--- config.mk ---
export PLATFORM = asap7
export DESIGN_NAME = lfsr_seq_ctrl
export DESIGN_NICKNAME = d
export VERILOG_FILES = /design/src/rtl/lfsr_seq_ctrl.sv
export SDC_FILE = /design/constraint.sdc
export NUM_CORES = 1
export LEC_CHECK = 0
export ABC_CLOCK_PERIOD_IN_PS = 240
export BUFFER_PORTS_ARGS = -buffer_cell BUFx2_ASAP7_75t_R
export CAP_MARGIN = 20
export CORE_ASPECT_RATIO = 1.1
export CORE_MARGIN = 1
export CORE_UTILIZATION = 37
export CORNER = BC
export CTS_BUF_LIST = BUFx8_ASAP7_75t_R
export DETAILED_ROUTE_END_ITERATION = 16
export PLACE_DENSITY_LB_ADDON = 0.15
export SLEW_MARGIN = 20
export SYNTH_ARGS = -nofsm -noshare
export SYNTH_HDL_FRONTEND = slang
export SYNTH_SLANG_ARGS = --single-unit
export TNS_END_PERCENT = 1
--- constraint.sdc ---
# times in ps, capacitances in fF
create_clock -name clk -period 240 [get_ports clk]
set_input_delay 12 -clock clk [delete_from_list [all_inputs] [get_ports clk]]
set_output_delay 12 -clock clk [all_outputs]
set_load 1 [all_outputs]
--- src/rtl/lfsr_seq_ctrl.sv ---
// Run controller for a 4-bit LFSR: loads a seed, advances it once per tick for a
// requested number of steps and records the first return-to-seed distance.
module lfsr_seq_ctrl #(
    parameter int unsigned NSTEP_W = 8
) (
    input  logic               clk,
    input  logic               RST,
    input  logic               start,
    input  logic [3:0]         seed,
    input  logic [NSTEP_W-1:0] nsteps,
    input  logic               tick,
    output logic [3:0]         state,
    output logic [NSTEP_W-1:0] step_cnt,
    output logic [3:0]         period,
    output logic               busy,
    output logic               done,
    output logic               err
);

    typedef enum logic [1:0] {StIdle, StLoad, StRun, StDone} fsm_e;

    fsm_e               fsm_q, fsm_d;
    logic [3:0]         lfsr_q, lfsr_d;
    logic [3:0]         seed_q, seed_d;
    logic [3:0]         per_q, per_d;
    logic [NSTEP_W-1:0] cnt_q, cnt_d;
    logic [NSTEP_W-1:0] nsteps_q, nsteps_d;
    logic               err_q, err_d;

    logic [3:0]         lfsr_nxt;
    logic [NSTEP_W-1:0] cnt_inc;

    assign lfsr_nxt = {lfsr_q[1] ^ lfsr_q[0], lfsr_q[3:1]};
    assign cnt_inc  = cnt_q + NSTEP_W'(1);

    always_ff @(posedge clk or posedge RST) begin
        if (RST) begin
            fsm_q    <= StIdle;
            lfsr_q   <= 4'd0;
            seed_q   <= 4'd0;
            per_q    <= 4'd0;
            cnt_q    <= '0;
            nsteps_q <= '0;
            err_q    <= 1'b0;
        end else begin
            fsm_q    <= fsm_d;
            lfsr_q   <= lfsr_d;
            seed_q   <= seed_d;
            per_q    <= per_d;
            cnt_q    <= cnt_d;
            nsteps_q <= nsteps_d;
            err_q    <= err_d;
        end
    end

    always_comb begin
        fsm_d    = fsm_q;
        lfsr_d   = lfsr_q;
        seed_d   = seed_q;
        per_d    = per_q;
        cnt_d    = cnt_q;
        nsteps_d = nsteps_q;
        err_d    = err_q;

        case (fsm_q)
            StIdle: begin
                if (start) begin
                    if (seed != 4'd0) begin
                        seed_d   = seed;
                        nsteps_d = nsteps;
                        err_d    = 1'b0;
                        fsm_d    = StLoad;
                    end else begin
                        // An all-zero seed would lock the LFSR, so refuse the run.
                        err_d = 1'b1;
                    end
                end
            end
            StLoad: begin
                lfsr_d = seed_q;
                cnt_d  = '0;
                per_d  = 4'd0;
                fsm_d  = (nsteps_q == '0) ? StDone : StRun;
            end
            StRun: begin
                if (tick) begin
                    lfsr_d = lfsr_nxt;
                    cnt_d  = cnt_inc;
                    if ((lfsr_nxt == seed_q) && (per_q == 4'd0)) begin
                        per_d = cnt_inc[3:0];
                    end
                    if (cnt_inc == nsteps_q) begin
                        fsm_d = StDone;
                    end
                end
            end
            StDone: begin
                fsm_d = StIdle;
            end
            default: begin
                fsm_d = StIdle;
            end
        endcase
    end

    assign state    = lfsr_q;
    assign step_cnt = cnt_q;
    assign period   = per_q;
    assign err      = err_q;
    assign busy     = (fsm_q == StLoad) || (fsm_q == StRun);
    assign done     = (fsm_q == StDone);

endmodule

Word-level counts from Yosys, hierarchy flattened
Cells that the tools add are included.
{"block": "op_classes", "eq_ne": 10, "n_bitwise": 1, "reduce_logical": 12, "muxes": 14, "add_sub_neg": 1}
{"cell": "$pmux 4 s2", "count": 2}
{"cell": "$pmux 8 s2", "count": 1}
{"cell": "$mux 4", "count": 3}
{"cell": "$ne 2x2->1 const B", "count": 5}
{"cell": "$add 8x1->8 const B", "count": 1}
{"cell": "$eq 8x8->1", "count": 1}
{"cell": "$logic_not 8->1", "count": 1}
{"cell": "$mux 2", "count": 4}
{"cell": "$mux 8", "count": 1}
{"cell": "$pmux 2 s4", "count": 1}
{"cell": "$reduce_and 3->1", "count": 2}
{"cell": "$eq 2x2->1 const B", "count": 2}
{"cell": "$eq 4x4->1", "count": 1}
{"cell": "$logic_not 4->1", "count": 1}
{"cell": "$reduce_and 2->1", "count": 2}
{"cell": "$reduce_and 4->1", "count": 1}
{"cell": "$reduce_bool 4->1", "count": 1}
{"cell": "$eq 2x1->1 const B", "count": 1}
{"cell": "$logic_not 2->1", "count": 1}
{"cell": "$mux 1", "count": 2}
{"cell": "$reduce_bool 2->1", "count": 1}
{"cell": "$logic_and 1x1->1", "count": 1}
{"cell": "$logic_or 1x1->1", "count": 1}
{"cell": "$xor 1x1->1", "count": 1}
{"block": "totals", "output_inout_bits": 19, "word_cells": 45, "register_bits": 31, "input_bits": 16}

Longest topological paths before layout
Gate-level depths: netlist of run 1.
{"block": "logic_depth", "ltp_word": 6, "mapped_depth": 6}

Least setup slack after synthesis of run 1
OpenSTA, ideal clock, no wires.
{"block": "synth_path", "kind": "register to register", "start": "register cnt_q[4], in the netlist step_cnt[4]", "end": "register fsm_q[0]", "arrival_ps": 175.4, "synth_period_minus_slack_ps": 190.2, "path_stages_with_launch": 6, "setup_time_ps": 14.7, "slack_ps": 49.8, "path_cell_list": "DFFASRHQNx1 > OR5x1 > XNOR2x1 > XNOR2x1 > AND5x1 > AO31x2"}
{"block": "synth_between", "elab_chain_cells": 4}
{"element": "start, declared", "line_no": "26", "text": "logic [NSTEP_W-1:0] cnt_q, cnt_d;"}
{"element": "start signal, assigned", "line_no": "50", "text": "cnt_q <= cnt_d;"}
{"element": "$add 8x1->8", "line_no": "34", "text": "assign cnt_inc = cnt_q + NSTEP_W'(1);"}
{"element": "$eq 8x8->1", "line_no": "92", "text": "if (cnt_inc == nsteps_q) begin"}
{"element": "$ne 2x2->1 (no line)"}
{"element": "$reduce_and 4->1 (no line)"}
{"element": "end signal, assigned", "line_no": "38", "text": "fsm_q <= StIdle;"}
{"element": "end signal, assigned", "line_no": "46", "text": "fsm_q <= fsm_d;"}
{"element": "end, declared", "line_no": "22", "text": "fsm_e fsm_q, fsm_d;"}
Every way passes these cells.
A chain may end at the register's enable or synchronous reset.

Worst setup path after layout of run 1
Ends and elaborated chain as after synthesis.

==> key figures, run 1 <==
CTS
  • Root Driver: BUFx8
  • Clock Latency Late Sink: 35 ps
  • Depth of the CTS H-tree: 2
  • Post-CTS Setup Bufs: 0
  • CTS buffer count: 5
  • Sink Count: 31
  • Clock Path Buffers: 2
  • CTS clk-pin slew, worst paths: 11 ps
  • CTS tree: built

Global routing
  • Vias in the first global route: 1769
  • Global-route wire length before repair: 829 um
  • Total track usage: 5.98%
  • Gr ovfl total: 0
  • Largest net degree at the start of global routing: 26

Synthesis
  • Main combinational cell family by area after synthesis: simple AND/OR/NAND/NOR gates
  • Distinct cells, synth: 33
  • Xor-xnor portion of the synthesized cell area: 10.6%
  • Sequential area share after synthesis: 44.7%
  • Yosys synthesis warning count: 1
  • Compound-Gate Fraction of Synth Area: 17.9%
  • #FFs+latches synth: 31
  • Async set-reset flop share out of synthesis: 100%
  • Cells after Synth: 177
  • Synthesized area per cell: 0.149 um2
  • Post-Synthesis Cell Area: 26.3 um2
  • Adder-Cell Fraction of Synth Area: 0%
  • Main flop type after synthesis: DFFASRHQNx1
  • Simple-Gate Fraction of Synth Area: 20.1%

STA
  • Hold Slack: 2.51 ps
  • Max-slew violations: 0
  • Final setup margin: 43.1 ps
  • Crit path time final: 197 ps
  • RSZ-0062 raised after global routing: no
  • F_max: 5.08 GHz
  • Final setup fails: 0
  • Final Hold Fails: 0
  • Clock Skew: 1.26 ps
  • Setup TNS: 0 ps
  • Period utilization: 82.1%
  • Slew HR: 69.1%
  • Measured slew at the worst slew-check pin: 98.9 ps

Floorplanning
  • FP Rows: 32
  • Die ar.: 109 um2
  • IO Count: 35
  • Core ar.: 69.1 um2
  • Starting Density: 38.1%
  • Die Span X: 10.0 um
  • Die Y: 10.8 um

Drt
  • # DRC: 0
  • Starting DRC count in detailed routing: 23
  • Vias: 1854
  • DR pass1 iterations: 2
  • Avg Vias per Cell: 5.69
  • WL per Instance: 1.54 um
  • DRT Wirelength: 503 um
  • Antenna viol nets, final: 0

Worst setup path
  • Worst path cell trace: OR5x1 -> XNOR2x1 -> XNOR2x1 -> AND5x1 -> AO31x2
  • Crit path max fanout: 5
  • WS Path Type: reg2reg
  • Crit-path slowest cell: DFFASRHQNx1
  • CP Launch Type: register
  • Slowest stage delay, CP: 54 ps
  • Critical path's most frequent cell: XNOR2x1
  • Arrival time at the worst endpoint: 220 ps
  • WP data required: 263 ps
  • Setup crit end kind: register

Placement
  • Port buffer count: 34
  • Hpwl dp: 390 um
  • Final Wtd Congestion: 0.532
  • Worst slack at placement: 43.9 ps
  • Post-Place Cells: 304

Cells and area
  • Ant diodes: 0
  • FILL cells: 399
  • Area grow syn2layout: 29.7%
  • Multi-input logic area: 12.8 um2
  • Final #Nets: 277
  • Most common cell after layout, fill and taps aside: BUFx2
  • Commonest cells after routing, fill and taps aside: 48 x BUFx2, 31 x DFFASRHQNx1, 31 x TIEHIx1
  • Final Non-Filler Cells: 326
  • Share of cells above drive strength 1: 42.7%
  • Register area: 11.8 um2

Power and ir drop
  • Leak: 17.6 nW
  • Worst vdd ir: 5.40 mV
  • Pwr/cell area: 32900 mW/mm2

Hold path
  • Worst min-delay path category: in2reg

Status
  • Status: completed

Job
  • Max-cap violation count: 0
-- path summary, 6_finish.rpt --
path | start | end | slack [ps] | cells after the start
setup / recovery | step_cnt[4] | fsm_q[0] | 43 | 5
hold / removal | nsteps[1] | nsteps_q[1] | 3 | 3
setup reg to reg | step_cnt[4] | fsm_q[0] | 43 | 5
hold reg to reg | period[0] | period[0] | 50 | 2
max in group asynchronous | RST | seed_q[3] | 170 | 4
min in group asynchronous | RST | seed_q[0] | 10 | 3
-- critical path, delay by kind of cell (launching register included) --
family                    cells  cell delay (ps)
AOI/OAI and AO/OA             1               16
and+or+nand+nor               2               77
xor gates and xnor gates      2               37
DFF                           1               54
-- through the flow --
step / area [um2] / power, W / utilization [%]
floorplan: 27.6 / 0.000831 / -
global placement: 31.8 / 0.000920 / 46.1
detailed placement: 31.8 / 0.000919 / 46.1
CTS: 34.1 / 0.00113 / 49.4
global route: 34.1 / 0.00116 / 49.4
finish: 34.1 / 0.00112 / 49.4
-- cells by family after synthesis --
group,Yosys count
and+or+nand+nor,53
AOI/OAI and AO/OA,43
buffers and inverters,32
DFF,31
xor gates and xnor gates,17
other,1
-- synth_stat cells, drive strengths merged (2+ instances only) --
library cell / number / share of area (%)
NAND2: 20 / 7.3
OR2: 3 / 1.0
INV: 26 / 4.3
AND3: 4 / 1.3
AND4: 4 / 1.6
AND2: 9 / 3.0
OA21: 16 / 6.2
AO32: 6 / 2.7
NOR2: 2 / 0.67
AND5: 2 / 0.89
OAI21: 3 / 1.3
OA211: 4 / 1.8
XNOR2: 16 / 10
OR3: 5 / 1.8
BUF: 6 / 2.2
AO21: 10 / 3.4
OAI22: 2 / 1.1
DFFASRHQN: 31 / 45
-- timing repair --
action / 4_1_cts / 5_1_grt
endpoints found under the hold margin: 26 / 0
gates resized for setup: 0 / 0
hold buffers: 14 / 0
-- flip-flops by register name, indices dropped and copies added (netlist names) --
register and cells:
err 1, fsm_q 2, nsteps_q 8, period 4, seed_q 4, state 4
step_cnt 8
-- final cells by class --
class	count	share of cell area, %
tie cells	31	3.98
repair buffers	53	11.5
clock inverters	1	0.128
multi-input cells	113	37.5
flip-flops and latches	31	34.5
inverters	26	3.34
well taps	64	5.47
clock buffers	7	3.59
-- power by group --
| group | internal [W] | switching (W) | leakage (nW) |
|---|---|---|---|
| sequential | 0.000281 | 0.0000742 | 3.50 |
| clock | 0.000132 | 0.0000703 | 1.08 |
| combinational | 0.000309 | 0.000254 | 13.1 |
-- metal layers --
| layer | vias up | GRT usage, % | wire, um |
|---|---|---|---|
| M2 | 1016 | 13.4 | 207 |
| M7 | - | 0 | 0 |
| M1 | 719 | - | - |
| M4 | 21 | 2.34 | 42 |
| M3 | 98 | 11.5 | 235 |
| M6 | 0 | 0 | 0 |
| M5 | 0 | 2.12 | 17 |
Power figures use the tool's default switching activity.
==> run 2: changes to the inputs <==
ABC_AREA = 1   (was unset)
ABC_CLOCK_PERIOD_IN_PS = 175   (was 240)
clock period = 175 ps   (was 240 ps; I/O delays follow)
==> key figures, run 2 <==
Status
  • Status: finished, violations left
  • Failing checks: setup timing

Cells and area
  • FILL cells: 423
  • Ant diodes: 0
  • Most common cell after layout, fill and taps aside: BUFx2
  • Commonest cells after routing, fill and taps aside: 53 x BUFx2, 31 x DFFASRHQNx1, 31 x TIEHIx1
  • Share of cells above drive strength 1: 40.1%
  • Register area: 11.8 um2
  • Design Area, Final: 37.5 um2
  • Area grow syn2layout: 36.7%
  • Multi-input logic area: 14.1 um2
  • Final #Nets: 317

Synthesis
  • Adder-Cell Fraction of Synth Area: 0%
  • Distinct cells, synth: 28
  • Main flop type after synthesis: DFFASRHQNx1
  • Async set-reset flop share out of synthesis: 100%
  • Top cells by count, synth: 31 x DFFASRHQNx1, 26 x INVx1, 22 x AO21x1
  • Post-Synthesis Cell Area: 27.4 um2
  • Main combinational cell family by area after synthesis: simple AND/OR/NAND/NOR gates
  • Simple-Gate Fraction of Synth Area: 25.1%
  • Compound-Gate Fraction of Synth Area: 18.8%
  • Yosys synthesis warning count: 1
  • Sequential area share after synthesis: 42.8%
  • Dominant cells by area after synthesis: DFFASRHQNx1 43%, AO21x1 7.0%, NAND2x1 5.7%, AND3x1 5.1%, INVx1 4.1%
  • Xor-xnor portion of the synthesized cell area: 7.07%
  • #FFs+latches synth: 31
  • Post-synth top area cell: DFFASRHQNx1
  • Post-synth top area share: 42.8%
  • Top-count cell post-synth: DFFASRHQNx1
  • Cells after Synth: 193
  • Synthesized area per cell: 0.142 um2

Power and ir drop
  • Pwr/cell area: 42300 mW/mm2
  • Sw Pwr: 0.000579 W
  • Worst vdd ir: 7.76 mV
  • Sw frac: 36.5%
  • Int Pwr: 0.00101 W
  • Combinational Power Share: 52.8%
  • Sequential Power Share: 29.2%
  • Clock share of power: 18.0%
  • Leak: 19.9 nW

STA
  • F_max: 5.69 GHz
  • Period utilization: 100%
  • Setup TNS: -0.768 ps
  • Final setup fails: 1
  • Clock Skew: 1.76 ps
  • RSZ-0062 raised after global routing: yes
  • Max-slew violations: 0
  • Measured slew at the worst slew-check pin: 80.9 ps
  • Crit path time final: 176 ps
  • Final setup margin: -0.768 ps
  • Final Hold Fails: 0
  • Slew HR: 74.7%
  • Hold Slack: 3.26 ps

Drt
  • Antenna viol nets, final: 0
  • Vias: 2039
  • M2 wire length: 216 um
  • Starting DRC count in detailed routing: 30
  • # DRC: 0
  • DR pass1 iterations: 2
  • DR WL M3: 247 um
  • Avg Vias per Cell: 5.54
  • DRT Wirelength: 520 um
  • WL per Instance: 1.41 um
  • DR WL M4: 40 um

Floorplanning
  • Die ar.: 113 um2
  • Core ar.: 72.7 um2
  • Die Span X: 10.2 um
  • Starting Density: 37.8%
  • FP Rows: 33
  • IO Count: 35
  • Die Y: 11.0 um

CTS
  • Clock Latency Late Sink: 36 ps
  • Root Driver: BUFx8
  • Depth of the CTS H-tree: 2
  • Clock Path Buffers: 2
  • CTS clk-pin slew, worst paths: 11 ps
  • CTS buffer count: 5
  • Sink Count: 31
  • CTS tree: built

Global routing
  • Total track usage: 6.07%
  • Vias in the first global route: 2014
  • Largest net degree at the start of global routing: 32
  • Global-route wire length before repair: 868 um
  • Gr ovfl total: 0

Worst setup path
  • Slowest stage delay, CP: 49 ps
  • Reg-to-Reg End: fsm_q[0]
  • RR Startpoint: step_cnt[0]
  • Flop2flop setup slack: -0.8 ps
  • Arrival time at the worst endpoint: 206 ps
  • Cell family with most CP delay: XOR/XNOR gates
  • Setup crit end kind: register
  • Reg2Reg Depth: 8
  • WS Path Type: reg2reg
  • Worst path cell trace: BUFx3 -> XOR2x2 -> XOR2x2 -> NOR2x1 -> NAND2x1 -> NOR2x1 -> NAND3x1 -> AOI21x1
  • WP data required: 205 ps
  • CP Launch Type: register
  • Cell depth of the worst setup path: 8
  • CP Buf/Inv Count: 1
  • Crit-path slowest cell: DFFASRHQNx1
  • Crit path max fanout: 4

Hold path
  • WHS Path Cells: 4
  • HP Start: tick
  • Worst min-delay path category: in2reg
  • Worst Hold End: fsm_q[0]

Placement
  • Hpwl dp: 405 um
  • DP Area: 34.7 um2
  • Final Wtd Congestion: 0.528
  • Port buffer count: 34

Job
  • Max-cap violation count: 0
[run 2: cell count changes after synthesis, moves of 6 or more]
cell     delta
OA21x2      -8
XOR2x2      +6
AND3x1     +12
XNOR2x2     -7
AO21x1     +13
[run 2: per-stage QoR]
step,util (%),total power [W],worst slack [ps],instances
CTS,51.6,0.00160,-1.11,368
global placement,47.8,0.00129,2.03,340
finish,51.6,0.00159,-0.768,368
detailed placement,47.8,0.00129,0.350,340
global route,51.6,0.00165,-6.31,368
floorplan,-,0.00110,-4.04,223
[run 2: power by group through the flow]
stage,Sequential (W),Combinational (W),Clock [W]
finish,0.000463,0.000838,0.000285
global route,0.000471,0.000883,0.000297
CTS,0.000464,0.000844,0.000289
detailed placement,0.000472,0.000823,0
global placement,0.000472,0.000819,0
floorplan,0.000476,0.000625,0
[run 2: cell type report]
class,instances,share of cell area [%]
repair buffers,75,15.4
tie cells,31,3.61
flip-flops and latches,31,31.3
inverters,29,3.54
multi-input cells,128,37.5
clock inverters,1,0.233
clock buffers,7,3.26
well taps,66,5.13
[run 2: worst max-delay path by stage]
stage / slack, ps / startpoint / end
6_report: -0.8 / step_cnt[0] / fsm_q[0]
5_1_grt: -6 / step_cnt[1] / fsm_q[0]
4_1_cts: -1 / step_cnt[0] / fsm_q[0]
3_5_place_dp: 0.3 / step_cnt[0] / fsm_q[0]
3_3_place_gp: 2 / step_cnt[0] / fsm_q[0]
2_1_floorplan: -4 / step_cnt[0] / fsm_q[0]
[run 2: logic make-up after synthesis]
family / count (synthesis)
AND/OR/NAND/NOR: 67
AO/OA/AOI/OAI: 49
buffers and inverters: 33
flip-flops: 31
XOR/XNOR: 12
other: 1
[run 2: what timing repair did]
item	CTS	global route
resized for setup	1	0
hold buffers	19	0
hold endpoints to repair	22	0
setup buffers	1	0
setup endpoints to repair	2	2
[run 2: worst min-delay path: stages]
cell and delay (ps):
BUFx2 14, OA21x2 18, OAI21x1 5, AOI21x1 5
[run 2: routing by layer]
layer  part of all wire (%)  vias up  global-route usage (%)
M1                        -      818                       -
M2                       42     1131                    13.3
M3                       48       71                    11.9
M4                      7.7       19                    2.74
M5                      2.7        0                    1.74
M6                        0        0                       0
M7                        0        -                       0
